This run uses the ASAP7 PDK with modified .lib files. The gates' delay, capacitance and power values were changed, so the results differ from those of the original ASAP7. The other PDK files (.lef, .gds, wire RC) are unchanged.

===== src/rtl/iter_shifter_pkg.sv =====
// Shared definitions for the iterative shifter: shift-mode codes and FSM states.
package iter_shifter_pkg;

  localparam logic [1:0] SHIFT_SLL  = 2'b00;
  localparam logic [1:0] SHIFT_SRL  = 2'b01;
  localparam logic [1:0] SHIFT_SRA  = 2'b10;
  localparam logic [1:0] SHIFT_ROTL = 2'b11;

  typedef enum logic {
    ST_IDLE = 1'b0,
    ST_RUN  = 1'b1
  } state_e;

endpackage


===== src/rtl/iter_shifter_shift_step.sv =====
// shift_step: one combinational barrel stage, shifting acc by k (0..STEP)
// positions in the selected mode.
//   acc   : value being shifted
//   mode  : SLL / SRL / SRA / ROTL
//   k     : shift distance for this stage
//   res_c : shifted value (combinational)
module shift_step
  import iter_shifter_pkg::*;
#(
  parameter int unsigned WIDTH = 32,
  parameter int unsigned STEP  = 1,
  localparam int unsigned K_W  = $clog2(STEP + 1)
) (
  input  logic [WIDTH-1:0] acc,
  input  logic [1:0]       mode,
  input  logic [K_W-1:0]   k,
  output logic [WIDTH-1:0] res_c
);

  always_comb begin
    res_c = acc;
    case (mode)
      SHIFT_SLL:  res_c = acc << k;
      SHIFT_SRL:  res_c = acc >> k;
      // Sign bit is preserved each stage, so repeated stages keep the original fill.
      SHIFT_SRA:  res_c = WIDTH'($signed(acc) >>> k);
      // k=0 gives a right shift by WIDTH, which yields zero and leaves acc intact.
      SHIFT_ROTL: res_c = (acc << k) | (acc >> (WIDTH - 32'(k)));
      default:    res_c = acc;
    endcase
  end

endmodule


===== src/rtl/iter_shifter.sv =====
// iter_shifter: multi-cycle shifter, up to STEP bit positions per clock.
//   clk, reset       : rising-edge clock, asynchronous active-high reset
//   start            : request, accepted only while idle
//   mode/shamt/shift_in : operation, amount and operand, sampled with start
//   shift_out        : result, updated only on done (or cleared by reset)
//   busy             : operation in flight
//   done             : one-cycle result-valid pulse
module iter_shifter
  import iter_shifter_pkg::*;
#(
  parameter int unsigned WIDTH   = 32,
  parameter int unsigned STEP    = 1,
  localparam int unsigned SHAMT_W = $clog2(WIDTH)
) (
  input  logic               clk,
  input  logic               reset,
  input  logic               start,
  input  logic [1:0]         mode,
  input  logic [SHAMT_W-1:0] shamt,
  input  logic [WIDTH-1:0]   shift_in,
  output logic [WIDTH-1:0]   shift_out,
  output logic               busy,
  output logic               done
);

  localparam int unsigned K_W = $clog2(STEP + 1);

  state_e             state_q, state_d;
  logic [WIDTH-1:0]   acc_q, acc_d;
  logic [SHAMT_W-1:0] rem_q, rem_d;
  logic [1:0]         mode_q, mode_d;
  logic [WIDTH-1:0]   out_q, out_d;
  logic               busy_q, busy_d;
  logic               done_q, done_d;

  logic [K_W-1:0]     k_c;
  logic [SHAMT_W-1:0] rem_next_c;
  logic [WIDTH-1:0]   step_res_c;

  // Distance for this cycle: min(STEP, remaining).
  always_comb begin
    if (rem_q >= SHAMT_W'(STEP)) begin
      k_c = K_W'(STEP);
    end else begin
      k_c = K_W'(rem_q);
    end
    rem_next_c = rem_q - SHAMT_W'(k_c);
  end

  shift_step #(
    .WIDTH (WIDTH),
    .STEP  (STEP)
  ) u_step (
    .acc   (acc_q),
    .mode  (mode_q),
    .k     (k_c),
    .res_c (step_res_c)
  );

  // State register.
  always_ff @(posedge clk or posedge reset) begin
    if (reset) begin
      state_q <= ST_IDLE;
      acc_q   <= '0;
      rem_q   <= '0;
      mode_q  <= '0;
      out_q   <= '0;
      busy_q  <= 1'b0;
      done_q  <= 1'b0;
    end else begin
      state_q <= state_d;
      acc_q   <= acc_d;
      rem_q   <= rem_d;
      mode_q  <= mode_d;
      out_q   <= out_d;
      busy_q  <= busy_d;
      done_q  <= done_d;
    end
  end

  // Next-state and output logic.
  always_comb begin
    state_d = state_q;
    acc_d   = acc_q;
    rem_d   = rem_q;
    mode_d  = mode_q;
    out_d   = out_q;
    busy_d  = busy_q;
    done_d  = 1'b0;

    case (state_q)
      ST_IDLE: begin
        if (start) begin
          acc_d   = shift_in;
          rem_d   = shamt;
          mode_d  = mode;
          busy_d  = 1'b1;
          state_d = ST_RUN;
        end
      end
      ST_RUN: begin
        // shamt=0 still spends one cycle here with k=0.
        acc_d = step_res_c;
        rem_d = rem_next_c;
        if (rem_next_c == '0) begin
          out_d   = step_res_c;
          done_d  = 1'b1;
          busy_d  = 1'b0;
          state_d = ST_IDLE;
        end
      end
      default: state_d = ST_IDLE;
    endcase
  end

  assign shift_out = out_q;
  assign busy      = busy_q;
  assign done      = done_q;

endmodule


===== config.mk =====
export PLATFORM = asap7
export DESIGN_NAME = iter_shifter
export DESIGN_NICKNAME = d
export VERILOG_FILES = /design/src/rtl/iter_shifter_pkg.sv /design/src/rtl/iter_shifter_shift_step.sv /design/src/rtl/iter_shifter.sv
export SDC_FILE = /design/constraint.sdc
export NUM_CORES = 1
export LEC_CHECK = 0
export ABC_AREA = 1
export BUFFER_PORTS_ARGS = -buffer_cell BUFx4_ASAP7_75t_R
export CELL_PAD_IN_SITES_DETAIL_PLACEMENT = 1
export CELL_PAD_IN_SITES_GLOBAL_PLACEMENT = 2
export CORE_MARGIN = 1.5
export CORE_UTILIZATION = 39
export CORNER = TC
export CTS_CLUSTER_DIAMETER = 40
export DETAILED_ROUTE_END_ITERATION = 6
export PLACE_DENSITY_LB_ADDON = 0.3
export SLEW_MARGIN = 10
export SYNTH_ARGS = -nofsm -noshare
export SYNTH_HDL_FRONTEND = slang
export SYNTH_HIERARCHICAL = 1
export SYNTH_MINIMUM_KEEP_SIZE = 0
export SYNTH_SLANG_ARGS = --single-unit
export TC_NLDM_LIB_FILES = /design/modified/asap7sc7p5t_AO_RVT_TT_nldm_211120.lib /design/modified/asap7sc7p5t_INVBUF_RVT_TT_nldm_220122.lib /design/modified/asap7sc7p5t_OA_RVT_TT_nldm_211120.lib /design/modified/asap7sc7p5t_SIMPLE_RVT_TT_nldm_211120.lib /design/modified/asap7sc7p5t_SEQ_RVT_TT_nldm_220123.lib

===== constraint.sdc =====
# times in ps, capacitances in fF
create_clock -name clk -period 355 [get_ports clk]
set_input_delay 35.5 -clock clk [delete_from_list [all_inputs] [get_ports clk]]
set_output_delay 35.5 -clock clk [all_outputs]
set_load 5 [all_outputs]

===== asap7_excerpts/config.mk =====
# From asap7/config.mk (excerpt)
# The design's config.mk overrides what is set with ?=.
export DONT_USE_CELLS          = *x1p*_ASAP7* *xp*_ASAP7*
export DONT_USE_CELLS          += SDF* ICG*
export PLACE_DENSITY ?= 0.60
export MIN_ROUTING_LAYER       ?= M2
export MIN_CLK_ROUTING_LAYER   ?= M4
export MAX_ROUTING_LAYER       ?= M7

===== asap7_excerpts/tech.lef =====
# From asap7/lef/asap7_tech_1x_201209.lef (excerpt)
LAYER M1
  TYPE ROUTING ;
  DIRECTION VERTICAL ;
  PITCH 0.036 ;
  WIDTH 0.018 ;
END M1
LAYER M2
  TYPE ROUTING ;
  DIRECTION HORIZONTAL ;
  WIDTH 0.018 ;
  PITCH 0.045 0.036 ;
END M2
LAYER M3
  TYPE ROUTING ;
  DIRECTION VERTICAL ;
  PITCH 0.036 ;
  WIDTH 0.018 ;
END M3
LAYER M4
  TYPE ROUTING ;
  DIRECTION HORIZONTAL ;
  PITCH 0.048 ;
  WIDTH 0.024 ;
END M4
LAYER M5
  TYPE ROUTING ;
  DIRECTION VERTICAL ;
  PITCH 0.048 ;
  WIDTH 0.024 ;
END M5
LAYER M6
  TYPE ROUTING ;
  DIRECTION HORIZONTAL ;
  PITCH 0.064 ;
  WIDTH 0.032 ;
END M6
LAYER M7
  TYPE ROUTING ;
  DIRECTION VERTICAL ;
  PITCH 0.064 ;
  WIDTH 0.032 ;
  TYPE ROUTING ;
  DIRECTION VERTICAL ;
END M7
# From asap7/lef/asap7sc7p5t_28_R_1x_220121a.lef (excerpt)
SITE asap7sc7p5t
  CLASS CORE ;
  SIZE 0.054 BY 0.270 ;
END asap7sc7p5t

===== asap7_excerpts/setRC.tcl =====
# From asap7/setRC.tcl (excerpt)
# kohm/um and fF/um, for estimates until the routed wires are extracted.
set_layer_rc -layer M2 -resistance 4.62311E-02 -capacitance 1.84542E-01
set_layer_rc -layer M3 -resistance 3.63251E-02 -capacitance 1.53955E-01
set_layer_rc -layer M4 -resistance 2.03083E-02 -capacitance 1.89434E-01
set_layer_rc -layer M5 -resistance 1.93005E-02 -capacitance 1.71593E-01
set_layer_rc -layer M6 -resistance 1.18619E-02 -capacitance 1.76146E-01
set_layer_rc -layer M7 -resistance 1.25311E-02 -capacitance 1.47030E-01
set_wire_rc -signal -resistance 3.23151E-02 -capacitance 1.73323E-01
set_wire_rc -clock -resistance 5.13971E-02 -capacitance 1.44549E-01

===== asap7_excerpts/modified/cells.lib =====
/* Modified .lib (not the original ASAP7 values) */
/* An excerpt, not the whole library; the values are the modified ones that the flow read. It holds,
   for a selection of cell families, the type with the most instances after synthesis of run 1. Some
   cells of the worst setup path after layout of run 1 are included. Some of that path's arcs have
   their delay table, with only the index points near the path's slews and loads. Of an arc's
   conditions, only those that set its delay on the path are kept. The other tables are samples, cut
   to their first index points. All files have the units and conditions of the first. Other cells,
   attributes and tables are omitted. */
/* /design/modified/asap7sc7p5t_AO_RVT_TT_nldm_211120.lib (modified) */
library (asap7sc7p5t_AO_RVT_TT_nldm_211120) {
  delay_model : table_lookup;
  capacitive_load_unit (1,ff);
  leakage_power_unit : "1pW";
  time_unit : "1ps";
  voltage_unit : "1V";
  nom_voltage : 0.7;
  lu_table_template (delay_template_7x7_x1) {
    variable_1 : input_net_transition;
    variable_2 : total_output_net_capacitance;
  }
  power_lut_template (power_template_7x7_x1) {
    variable_1 : input_transition_time;
    variable_2 : total_output_net_capacitance;
  }
  cell (AO22x1_ASAP7_75t_R) {
    area : 0.13122;
    pin (Y) {
      direction : output;
      function : "(A1 * A2) + (B1 * B2)";
      timing () {
        related_pin : "A2";
        timing_sense : positive_unate;
        timing_type : combinational;
        when : "(A1 * !B1 * B2)";
        cell_fall (delay_template_7x7_x1) {
          index_1 ("10, 20");
          index_2 ("0.72, 1.44");
          values ( \
            "18.1537, 20.4612", \
            "19.9221, 22.226" \
          );
        }
      }
    }
    pin (A1) {
      direction : input;
      capacitance : 0.459142;
    }
    pin (A2) {
      direction : input;
      capacitance : 0.502548;
    }
    pin (B1) {
      direction : input;
      capacitance : 0.488226;
    }
    pin (B2) {
      direction : input;
      capacitance : 0.520834;
    }
  }
  cell (AOI21x1_ASAP7_75t_R) {
    area : 0.11664;
    leakage_power () {
      value : 185.36;
    }
    pin (Y) {
      direction : output;
      function : "(!A1 * !B) + (!A2 * !B)";
      internal_power () {
        related_pin : "B";
        when : "(!A1 * !A2)";
        rise_power (power_template_7x7_x1) {
          index_1 ("5, 10");
          index_2 ("0.36, 0.72, 1.44");
          values ( \
            "0.238438, 0.242148, 0.246675", \
            "0.233037, 0.237652, 0.241826" \
          );
        }
      }
    }
    pin (A1) {
      direction : input;
      capacitance : 1.3684;
    }
    pin (A2) {
      direction : input;
      capacitance : 1.18485;
    }
    pin (B) {
      direction : input;
      capacitance : 1.39528;
    }
  }
}
/* /design/modified/asap7sc7p5t_INVBUF_RVT_TT_nldm_220122.lib (modified) */
library (asap7sc7p5t_INVBUF_RVT_TT_nldm_211120) {
  lu_table_template (delay_template_7x7_x1) {
    variable_1 : input_net_transition;
    variable_2 : total_output_net_capacitance;
  }
  power_lut_template (power_template_7x7_x1) {
    variable_1 : input_transition_time;
    variable_2 : total_output_net_capacitance;
  }
  cell (BUFx6f_ASAP7_75t_R) {
    area : 0.1458;
    leakage_power () {
      value : 560.703;
    }
    pin (Y) {
      direction : output;
      function : "A";
      timing () {
        related_pin : "A";
        timing_sense : positive_unate;
        timing_type : combinational;
        cell_fall (delay_template_7x7_x1) {
          index_1 ("20, 40");
          index_2 ("23.04, 46.08");
          values ( \
            "39.3846, 54.239", \
            "46.7033, 61.5382" \
          );
        }
      }
    }
    pin (A) {
      direction : input;
      capacitance : 1.50359;
    }
  }
  cell (INVx1_ASAP7_75t_R) {
    area : 0.04374;
    leakage_power () {
      value : 50.1356;
    }
    pin (Y) {
      direction : output;
      function : "!A";
      timing () {
        related_pin : "A";
        timing_sense : negative_unate;
        timing_type : combinational;
        cell_rise (delay_template_7x7_x1) {
          index_1 ("5, 10, 20");
          index_2 ("0.72, 1.44, 2.88");
          values ( \
            "7.11436, 10.1365, 16.0428", \
            "8.96034, 11.9644, 17.8323", \
            "11.941, 15.7267, 21.7995" \
          );
        }
      }
      internal_power () {
        related_pin : "A";
        rise_power (power_template_7x7_x1) {
          index_1 ("5, 10, 20");
          index_2 ("0.72, 1.44, 2.88");
          values ( \
            "0.116713, 0.119767, 0.12183", \
            "0.111588, 0.114468, 0.115351", \
            "0.10979, 0.111612, 0.115232" \
          );
        }
      }
    }
    pin (A) {
      direction : input;
      capacitance : 0.681921;
    }
  }
}
/* /design/modified/asap7sc7p5t_SIMPLE_RVT_TT_nldm_211120.lib (modified) */
library (asap7sc7p5t_SIMPLE_RVT_TT_nldm_211120) {
  lu_table_template (delay_template_7x7_x1) {
    variable_1 : input_net_transition;
    variable_2 : total_output_net_capacitance;
  }
  cell (AND2x2_ASAP7_75t_R) {
    area : 0.08748;
    leakage_power () {
      value : 115.335;
    }
    pin (Y) {
      direction : output;
      function : "(A * B)";
      timing () {
        related_pin : "A";
        timing_sense : positive_unate;
        timing_type : combinational;
        cell_fall (delay_template_7x7_x1) {
          index_1 ("80, 160");
          index_2 ("1.44, 2.88");
          values ( \
            "39.9091, 43.1749", \
            "53.2233, 56.8379" \
          );
        }
      }
    }
    pin (A) {
      direction : input;
      capacitance : 0.608991;
    }
    pin (B) {
      direction : input;
      capacitance : 0.663166;
    }
  }
  cell (NAND2x1_ASAP7_75t_R) {
    area : 0.08748;
    leakage_power () {
      value : 83.0243;
    }
    pin (Y) {
      direction : output;
      function : "(!A) + (!B)";
      timing () {
        related_pin : "A";
        timing_sense : negative_unate;
        timing_type : combinational;
        cell_rise (delay_template_7x7_x1) {
          index_1 ("10, 20, 40");
          index_2 ("0.72, 1.44, 2.88");
          values ( \
            "11.3669, 14.2448, 19.6612", \
            "14.8057, 17.6292, 23.1128", \
            "20.0516, 23.8011, 30.2165" \
          );
        }
      }
    }
    pin (A) {
      direction : input;
      capacitance : 1.02979;
    }
    pin (B) {
      direction : input;
      capacitance : 1.02994;
    }
  }
  cell (NOR2x1_ASAP7_75t_R) {
    area : 0.08748;
    leakage_power () {
      value : 93.5516;
    }
    pin (Y) {
      direction : output;
      function : "(!A * !B)";
      timing () {
        related_pin : "A";
        timing_sense : negative_unate;
        timing_type : combinational;
        cell_rise (delay_template_7x7_x1) {
          index_1 ("5, 10");
          index_2 ("0.72, 1.44, 2.88");
          values ( \
            "7.31197, 9.52236, 13.8769", \
            "8.49657, 10.7244, 15.1015" \
          );
        }
      }
    }
    pin (A) {
      direction : input;
      capacitance : 1.29175;
    }
    pin (B) {
      direction : input;
      capacitance : 1.31216;
    }
  }
  cell (TIEHIx1_ASAP7_75t_R) {
    area : 0.04374;
    leakage_power () {
      value : 0.675161;
    }
    pin (H) {
      direction : output;
      function : "1";
    }
  }
  cell (XOR2x2_ASAP7_75t_R) {
    area : 0.16038;
    leakage_power () {
      value : 351.764;
    }
    pin (Y) {
      direction : output;
      function : "(A * !B) + (!A * B)";
      timing () {
        related_pin : "A";
        timing_sense : positive_unate;
        timing_type : combinational;
        when : "!B";
        cell_rise (delay_template_7x7_x1) {
          index_1 ("5, 10, 20");
          index_2 ("1.44, 2.88");
          values ( \
            "18.5898, 21.7426", \
            "19.5633, 22.7139", \
            "21.3684, 24.5043" \
          );
        }
      }
    }
    pin (A) {
      direction : input;
      capacitance : 0.994504;
    }
    pin (B) {
      direction : input;
      capacitance : 1.04979;
    }
  }
}
/* /design/modified/asap7sc7p5t_SEQ_RVT_TT_nldm_220123.lib (modified) */
library (asap7sc7p5t_SEQ_RVT_TT_nldm_220123) {
  lu_table_template (delay_template_7x7) {
    variable_1 : input_net_transition;
    variable_2 : total_output_net_capacitance;
  }
  power_lut_template (passive_power_template_7x1) {
    variable_1 : input_transition_time;
  }
  cell (DFFASRHQNx1_ASAP7_75t_R) {
    area : 0.37908;
    leakage_power () {
      value : 256.814;
    }
    pin (QN) {
      direction : output;
      function : "IQN";
      timing () {
        related_pin : "CLK";
        timing_sense : non_unate;
        timing_type : rising_edge;
        cell_rise (delay_template_7x7) {
          index_1 ("20, 40");
          index_2 ("2.88, 5.76");
          values ( \
            "46.262, 55.57", \
            "49.9409, 59.2516" \
          );
        }
      }
    }
    pin (CLK) {
      direction : input;
      capacitance : 0.444383;
      internal_power () {
        when : "(!D * !RESETN * !SETN * !QN)";
        rise_power (passive_power_template_7x1) {
          index_1 ("5, 10");
          values ( \
            "0.408531, 0.404085" \
          );
        }
      }
    }
    pin (D) {
      direction : input;
      capacitance : 0.539212;
    }
    pin (RESETN) {
      direction : input;
      capacitance : 0.710198;
    }
    pin (SETN) {
      direction : input;
      capacitance : 1.03627;
    }
    ff (IQN,IQNN) {
      clear : "!SETN";
      clocked_on : "CLK";
      next_state : "!D";
      preset : "!RESETN";
    }
  }
}

The following results are with the modified .lib, not the original.
# Use of the excerpt's cells after synthesis of run 1
[synth_cells_by_type]
columns = ["lib_cell", "n", "total_area_um2"]
rows = [
  ["INVx1", 121, 5.293],
  ["DFFASRHQNx1", 74, 28.052],
  ["AOI21x1", 66, 7.698],
  ["NOR2x1", 48, 4.199],
  ["NAND2x1", 40, 3.499],
  ["AO22x1", 34, 4.461],
  ["AND2x2", 34, 2.974],
  ["BUFx6f", 9, 1.312],
  ["XOR2x2", 2, 0.321],
  ["TIEHIx1", 1, 0.044],
  ["types not in the excerpt (15)", 125, 15.134],
  ["total", 554, 72.987],
]

# Cell delays on the worst setup path of the routed design of run 1
# Extracted parasitics: loads include the wires, and delays are computed at the effective capacitance, not at the whole load.
[layout_path_start]
kind = "register to register"
launch_clock_arrival_ps = 76.7
[layout_path_arcs]
columns = ["lib_cell", "arc", "edge_in_out", "wire_delay_in_ps", "input_transition_ps", "output_load_fF", "cell_delay_ps", "t_out_ps"]
rows = [
  ["DFFASRHQNx1", "CLK to QN", "rise to rise", 0.0, 26.3, 4.31, 51.8, 128.5],
  ["AND3x1", "B to Y", "rise to rise", 0.4, 35.3, 4.56, 44.1, 172.9],
  ["NAND2x1", "B to Y", "rise to fall", 0.3, 44.7, 3.20, 23.5, 196.8],
  ["BUFx6f", "A to Y", "fall to fall", 0.2, 29.1, 36.28, 39.4, 236.4],
  ["AND2x2", "A to Y", "fall to fall", 22.6, 90.1, 2.22, 43.3, 302.2],
  ["NAND2x1", "A to Y", "fall to rise", 0.2, 14.6, 2.11, 18.2, 320.7],
  ["NAND2x2", "A to Y", "rise to fall", 0.3, 45.7, 1.29, 12.3, 333.3],
  ["AO22x1", "A2 to Y", "fall to fall", 0.1, 12.1, 0.83, 18.9, 352.2],
  ["AO21x2", "B to Y", "fall to fall", 0.1, 10.0, 0.70, 17.4, 369.7],
]
[layout_path_end]
t_arrival_ps = 369.8
required_time_ps = 427.9
slack_ps = 58.1

The following results are with the modified .lib, not the original.
==> results of run 1 <==
-- power groups by stage --
| stage | Clock, uW | Combinational (uW) | Sequential (uW) |
|---|---|---|---|
| final | 192 | 1290 | 632 |
| after floorplan | 0 | 1240 | 639 |
| after CTS | 195 | 1300 | 633 |
| after global routing | 202 | 1360 | 638 |
| after global placement | 0 | 1280 | 643 |
| after detailed placement | 0 | 1290 | 645 |
-- path summary, 6_finish.rpt --
path	to	from	cells after the start
setup / recovery	acc_q[15]	rem_q[1]	8
min in group asynchronous	rem_q[4]	reset	2
hold reg to reg	shift_out[0]	shift_out[0]	2
max in group asynchronous	shift_out[16]	reset	3
hold / removal	acc_q[25]	shift_in[25]	3
setup reg to reg	acc_q[15]	rem_q[1]	8
-- final cells by class --
cell class / instances / area share, %
Sequential cell: 74 / 32.3
Timing Repair Buffer: 119 / 12.8
Tie cell: 74 / 3.72
Clock buffer: 13 / 1.59
Tap cell: 100 / 3.35
Multi-Input combinational cell: 325 / 39.9
Inverter: 122 / 6.20
Clock inverter: 2 / 0.134
-- registers in the layout, indices dropped and copies added (netlist names) --
register   flops
state_q        1
busy           1
rem_q          5
mode_q         2
acc_q         32
done           1
shift_out     32
-- worst max-delay path, cell delays in order (launching register included) --
cell         delay (ps)
DFFASRHQNx1          52
AND3x1               44
NAND2x1              23
BUFx6f               39
AND2x2               43
NAND2x1              18
NAND2x2              12
AO22x1               19
AO21x2               17
-- placed cells by master, fill, tap and decap left out, types with 2 or more instances in the layout --
cell	n
BUFx3	2
AND2x2	34
NAND2x2	29
BUFx6f	3
AO221x1	2
INVx2	3
INVx1	120
BUFx5	4
NAND2x1	40
BUFx4	84
BUFx2	39
AND2x4	6
AO22x1	34
NOR2x1	48
TIEHIx1	74
AND3x1	4
AO21x1	38
AO21x2	18
DFFASRHQNx1	74
AOI21x1	66
XOR2x2	2
-- layer usage --
metal / routed length (um) / vias up / global-route usage, % / share of wire (%)
M1: - / 1979 / - / -
M5: 50 / 0 / 2.04 / 3.3
M4: 79 / 54 / 1.88 / 5.2
M7: 0 / - / 0 / 0
M6: 0 / 0 / 0 / 0
M2: 613 / 2789 / 15.3 / 40
M3: 774 / 161 / 14.3 / 51
-- through the flow --
stage / instances / hold slack [ps] / power, uW / cell area, um^2 / setup slack, ps
after global routing: 829 / 1.56 / 2200 / 86.9 / 53.3
after floorplan: 627 / 40.3 / 1880 / 76.2 / 95.7
after global placement: 775 / 48.3 / 1920 / 82.6 / 78.2
after detailed placement: 775 / 48.7 / 1930 / 82.6 / 74.9
after CTS: 829 / 2.98 / 2130 / 86.9 / 70.4
final: 829 / 7.10 / 2110 / 86.9 / 58.1
-- cell families after synthesis --
logic type	Yosys count
AOI/OAI and AO/OA	158
buffers and inverters	154
and+or+nand+nor	164
DFF	74
xor gates and xnor gates	3
other	1
==> metrics, run 1 <==
sequential power share 29.9%; Crit Path Max Fanout 33; Worst slew margin 45.3%; area share of the largest cell type after synthesis 38.4%; xor/xnor share of the synthesized area 0.659%; Max Clk Rate 3370 MHz; share of power burned in the clock network 9.1%; CTS resizes 0; simple logic cell fraction of the synthesized area 22.8%; final WL 1520 um; Clock Pin Slew Worst Setup and Hold Paths 26 ps; adder-cell share of the synthesized area 0%; main flop type after synthesis DFFASRHQNx1; Clock Tree Buf Depth 2; Layout Utilization 47.1%; Clock Latency Late Sink 78 ps; htree depth 3; largest family of logic cells by synthesized area compound AO/OA/AOI/OAI gates; min Tclk post-route 297 ps; fin crit share 83.6%; P_sw 931 uW; dominant cell type by area after synthesis DFFASRHQNx1; RePlAce Congestion 0.540; combinational fraction of design power 61.0%; Yosys reg bits 74; I/O pin cnt 76; CTS sink cnt 74; Leak 0.0702 uW; Root Buffer BUFx4; Iteration-0 DRC Markers 48; grt ovf 0; chip height 16.7 um; Avg Cell Area, Syn 0.132 um^2; post-DP HPWL 1050 um; multi-input logic area 34.7 um^2; largest net degree at the start of global routing 49; Worst Hold Class primary input to flip-flop; setup violators final 0; max-cap violation count 0; register area 28.1 um^2; Mapped Area 73.0 um^2; Setup Skew 4.95 ps; Crit path required time 428 ps; CORE AREA 184 um^2; worst vdd ir 0.00771 V; drt via density 6.01; Distinct cells, synth 25; status finished, final reports clean; CTS Hold Bufs 39; Initial Util 39.6%; CP endpoint kind flip-flop; setup_tns 0 ps; CP startpoint kind flip-flop; drt pass-1 iters 4; Post-synth top cells 121 x INVx1, 74 x DFFASRHQNx1, 66 x AOI21x1; Final Hold Viols 0; RSZ-0062 raised after global routing false; register area share after synthesis 38.4%; PortBufs 75; Compound-Gate Fraction of Synth Area 24.1%; Cells after Synth 554; CP Class flip-flop to flip-flop; Area Growth Syn to Fin 19.1%; first-pass GRT wire length 2530 um; Area contributors post-synth DFFASRHQNx1 38%, AOI21x1 11%, INVx1 7.3%; FF-to-FF setup slack 58 ps; Sw Share 44.1%; gr usage total 6.90%; internal power 1180 uW; setup bufs post-CTS 0; WL/cell 1.83 um; CTS tree done; cts bufs inserted 9; Worst-Margin Slew 175 ps; Die W 16.7 um; synth warn 33; die area 278 um^2; share of layout cells above drive strength 1 31.3%; Async SR Flop Fraction 100%; most numerous cell in the Yosys netlist INVx1; pwr dens 24300 nW/um^2; fill count 1292; DR DRC count 0; DRT antenna net count 0; number of global-route vias before repair 5228; DR vias 4983; # rows 50; max-slew violations 0; antenna cells 0; Layout Nets 767; WP data arrival 370 ps
No activity file was read; power rests on OpenSTA's default activity.
==> run 2, diff against run 1 <==
==> constraint.sdc (replaced) <==
# times in ps, capacitances in fF
create_clock -name clk -period 290 [get_ports clk]
set_input_delay 29 -clock clk [delete_from_list [all_inputs] [get_ports clk]]
set_output_delay 29 -clock clk [all_outputs]
set_load 5 [all_outputs]
The following results are with the modified .lib, not the original.
==> run 2 against run 1 <==
Effect of this change:
- hold slack worse by 0.72 ps
- routed wire length is 2.4% higher
- critical path type unchanged
- global-route usage is 0.084 points higher
- largest cell class unchanged
- die area stayed put
- critical endpoint unchanged
- sequential cell count stayed put
==> metrics, run 2 (synthesis gave the netlist of run 1 again) <==
status finished, final reports clean; Clock Tree Buf Depth 2; CP startpoint kind flip-flop; grt ovf 0; RSZ-0062 raised after global routing false; Leak 0.0737 uW; cts bufs inserted 9; largest net degree at the start of global routing 40; Crit path required time 362 ps; final WL 1550 um; cell family with most CP delay simple AND/OR/NAND/NOR gates; RePlAce Congestion 0.543; CTS resizes 0; # rows 50; die area 278 um^2; first-pass GRT wire length 2550 um; chip height 16.7 um; setup_tns 0 ps; DR DRC count 0; crit path buf inv count 1; setup bufs post-CTS 0; Die W 16.7 um; I/O pin cnt 76; Crit Path Max Fanout 34; Max Clk Rate 3560 MHz; CP peak stage delay 52 ps; Area Growth Syn to Fin 21.8%; CTS sink cnt 74; Highest Signal Layer M5; WP data arrival 354 ps; Worst Hold Class primary input to flip-flop; PortBufs 75; Top cell by count, worst path NAND2x1; Setup Skew 4.42 ps; post-DP HPWL 1090 um; Final Hold Viols 0; max-cap violation count 0; Clock Latency Late Sink 77 ps; drt via density 5.96; CP Class flip-flop to flip-flop; fill count 1300; Worst slew margin 45.1%; drt pass-1 iters 3; pwr dens 29500 nW/um^2; WL/cell 1.82 um; Iteration-0 DRC Markers 70; Root Buffer BUFx4; M4 routed WL 76 um; CTS tree done; length of routed wiring on M2 626 um; Layout Nets 790; min Tclk post-route 281 ps; gr usage total 6.98%; worst vdd ir 0.00774 V; DRT antenna net count 0; CP endpoint kind flip-flop; number of global-route vias before repair 5199; Clock Pin Slew Worst Setup and Hold Paths 26 ps; M3 WL 789 um; max-slew violations 0; Worst-Margin Slew 176 ps; setup violators final 0; CORE AREA 184 um^2; fin crit share 97.0%; htree depth 3; DR vias 5075; most common cell after layout, fill and taps aside INVx1; most frequent cells in the layout 120 x INVx1, 84 x BUFx4, 74 x DFFASRHQNx1, 74 x TIEHIx1, 66 x AOI21x1; antenna cells 0; crit-path cells AND3x1 > NAND2x1 > BUFx6f > AND2x2 > NAND2x1 > NAND2x2 > AO22x1 > AO21x2; WHS 6.39 ps; slowest CP cell DFFASRHQNx1; share of layout cells above drive strength 1 33.4%; Initial Util 39.6%
## run 2: cell types whose count changed in the layout (fill, tap and decap cells not counted), sizes merged
cell,delta
BUF,+23
## run 2: metrics by stage
step	cell area (um^2)	worst slack (ps)	std cells	utilization (%)	power, uW
2_1_floorplan	76.2	30.7	627	-	2300
3_3_place_gp	83.4	25.4	781	45.2	2390
3_5_place_dp	83.4	22.9	781	45.2	2400
4_1_cts	88.6	15.1	848	48.0	2650
5_1_grt	88.9	3.16	852	48.2	2730
6_report	88.9	8.75	852	48.2	2630
## run 2: final timing paths
| kind | startpoint | to | slack [ps] | depth (start not counted) |
|---|---|---|---|---|
| max | rem_q[2] | acc_q[15] | 9 | 8 |
| min | shift_in[30] | acc_q[30] | 6 | 3 |
| max reg2reg | rem_q[2] | acc_q[15] | 9 | 8 |
| min reg2reg | shift_out[31] | shift_out[31] | 48 | 2 |
| max in group asynchronous | reset | shift_out[16] | 177 | 4 |
| min in group asynchronous | reset | rem_q[0] | 18 | 3 |
## run 2: final cells by class
| class | instances | area, um^2 | area share, % |
|---|---|---|---|
| flip-flops and latches | 74 | 28.1 | 31.6 |
| tie cells | 74 | 3.24 | 3.64 |
| multi-input cells | 325 | 34.7 | 39.1 |
| repair buffers | 142 | 13.1 | 14.7 |
| inverters | 122 | 5.39 | 6.07 |
| well taps | 100 | 2.92 | 3.28 |
| clock buffers | 13 | 1.34 | 1.51 |
| clock inverters | 2 | 0.131 | 0.148 |
## run 2: repair_timing
action,4_1_cts,5_1_grt
endpoints found under the hold margin,60,5
setup endpoints to repair,0,0
hold buffers,52,4
## run 2: worst register-to-register path, stage by stage, from the launching register on
cell and delay (ps):
DFFASRHQNx1 52, AND3x1 34, NAND2x1 19, BUFx6f 39, AND2x2 64, NAND2x1 19, NAND2x2 13, AO22x1 19
AO21x2 18
## run 2: power breakdown
group          total [uW]  switching, uW  internal [uW]
registers             774           66.1            708
logic                1620            981            643
clock network         229            104            125
## run 2: routing by layer
layer	vias to the layer above	track usage [%]
M3	171	14.4
M6	0	0
M5	0	2.57
M4	56	1.56
M1	2025	-
M7	-	0
M2	2823	15.4
==> run 3, diff against run 2 <==
--- a/config.mk
+++ b/config.mk
@@ -10,7 +10,7 @@
 export CELL_PAD_IN_SITES_DETAIL_PLACEMENT = 1
 export CELL_PAD_IN_SITES_GLOBAL_PLACEMENT = 2
 export CORE_MARGIN = 1.5
-export CORE_UTILIZATION = 39
+export CORE_UTILIZATION = 35
 export CORNER = TC
 export CTS_CLUSTER_DIAMETER = 40
 export DETAILED_ROUTE_END_ITERATION = 6
==> constraint.sdc (replaced) <==
# times in ps, capacitances in fF
create_clock -name clk -period 230 [get_ports clk]
set_input_delay 23 -clock clk [delete_from_list [all_inputs] [get_ports clk]]
set_output_delay 23 -clock clk [all_outputs]
set_load 5 [all_outputs]
The following results are with the modified .lib, not the original.
==> run 3 against run 2 <==
Effect of this change:
- non-clock buffer count is 38 higher
- maximum frequency is 13% higher
- core utilization is 1.6 points lower
- register-to-register slack worse by 27 ps
- sequential cell count stayed put
- clock skew is 0.78 ps higher
- clock power is 25% higher
- critical path depth is 1 higher
- sequential power is 25% higher
- routed wire length is 11% higher
- the flow now finishes with violations (negative setup slack)
- global-route usage is 0.16 points lower
- cell count is 5.3% higher
==> metrics, run 3 (synthesis gave the netlist of run 1 again) <==
Iteration-0 DRC Markers 94; Worst slew margin 60.9%; Reg2Reg Depth 9; RSZ-0062 raised after global routing true; post-place setup slack -11.4 ps; first-pass GRT wire length 2680 um; final WL 1730 um; setup violators final 56; cts bufs inserted 9; Worst Hold Endpoint acc_q[7]; number of global-route vias before repair 5463; max-cap violation count 0; chip height 17.4 um; max-slew violations 0; Clock Pin Slew Worst Setup and Hold Paths 27 ps; PortBufs 75; Crit path required time 294 ps; fin crit share 108%; DRT antenna net count 0; worst reg2reg path startpoint rem_q[0]; # rows 53; CTS tree done; Setup Skew 5.21 ps; Worst Hold Class primary input to flip-flop; post-DP HPWL 1210 um; Initial Util 35.4%; WL/cell 1.93 um; Area Growth Syn to Fin 31.6%; Crit Path Max Fanout 8; Root Buffer BUFx4; most common cell after layout, fill and taps aside INVx1; Final Instance Count excl. Fillers 897; Top cell by count, worst path NAND2x2; Layout Nets 828; WP data arrival 313 ps; Worst-Margin Slew 125 ps; worst vdd ir 0.0132 V; slowest CP cell DFFASRHQNx1; pwr dens 39000 nW/um^2; CP peak stage delay 46 ps; CP Class flip-flop to flip-flop; Final Hold Viols 0; DR DRC count 0; end of the worst register-to-register path shift_out[30]; DR vias 5384; gr usage total 6.83%; Hold Crit Depth 4; drt via density 6.00; failing checks negative setup slack; RePlAce Congestion 0.549; die area 304 um^2; most frequent cells in the layout 119 x INVx1, 84 x BUFx4, 74 x DFFASRHQNx1, 74 x TIEHIx1, 70 x BUFx2; Leak 0.0903 uW; Die W 17.4 um; Clock Tree Buf Depth 2; status finished with violations; I/O pin cnt 76; CORE AREA 206 um^2; CTS sink cnt 74; antenna cells 0; min Tclk post-route 248 ps; grt ovf 0; drt pass-1 iters 4; hold path startpoint shift_in[7]; CP startpoint kind flip-flop; CP endpoint kind flip-flop; crit-path cells AND3x4 > NAND2x2 > BUFx6f > BUFx16f > AND2x4 > AOI21x1 > NAND2x2 > AND2x2 > AO22x1; FF-to-FF setup slack -18 ps; Final Power 3750 uW; htree depth 3; Final Worst Setup Slack -18.2 ps; Placed Cells 802; fill count 1417; Max Clk Rate 4030 MHz; Clock Latency Late Sink 78 ps; share of layout cells above drive strength 1 38.7%; largest net degree at the start of global routing 37
==> run 3: worst max path at each step <==
| stage | slack [ps] | from | depth (start not counted) | end |
|---|---|---|---|---|
| after global placement | -9 | rem_q[0] | 8 | acc_q[15] |
| after floorplan | -10 | rem_q[1] | 9 | acc_q[15] |
| after global routing | -27 | rem_q[0] | 9 | acc_q[26] |
| after detailed placement | -11 | rem_q[0] | 8 | acc_q[16] |
| final | -18 | rem_q[0] | 9 | shift_out[30] |
| after CTS | -17 | rem_q[0] | 8 | acc_q[16] |
==> run 3: per-stage QoR <==
step	hold slack (ps)	utilization (%)	instance area (um^2)	TNS, ps
floorplan	27.8	-	77.4	-279
global placement	48.3	42.3	87.3	-162
detailed placement	49.1	42.3	87.3	-238
CTS	0.0181	45.1	93.1	-474
global route	0.169	46.6	96.1	-1151
finish	4.33	46.6	96.1	-600
==> run 3: final cells by class <==
cell class                 count  area, um^2  area share, %
multi-input combinational    325        36.1           37.5
sequential                    74        28.1           29.2
timing repair buffer         180        18.7           19.5
inverter                     122        5.41           5.63
tie                           74        3.24           3.37
tap                          106        3.09           3.22
clock buffer                  12        1.22           1.27
clock inverter                 4       0.277          0.288
==> run 3: repair_timing <==
action,in CTS,in global routing
hold buffers,58,11
gates cloned,0,6
resized for setup,2,5
endpoints found under the setup margin,50,59
setup buffers,0,4
endpoints found under the hold margin,53,12
pin swaps,0,4
==> run 3: power by group <==
| part | switching [uW] | internal [uW] | leakage [uW] |
|---|---|---|---|
| combinational | 1360 | 1130 | 0.0772 |
| clock | 141 | 147 | 0.00226 |
| sequential | 74.8 | 892 | 0.0109 |
| total | 1570 | 2170 | 0.0903 |
==> run 3: metal layers <==
layer  up-vias  GRT usage [%]  wire, um
M1        2102              -         -
M2        3049           14.4       684
M3         177           15.1       915
M4          56           1.60        74
M5           0           1.90        51
M6           0              0         0
M7           -              0         0
==> run 3: worst max-delay path, delay by kind of cell, from the launching register on <==
family | cells | cell delay, ps
flops | 1 | 46
compound gates | 2 | 28
simple gates | 5 | 101
buf+inv | 2 | 58
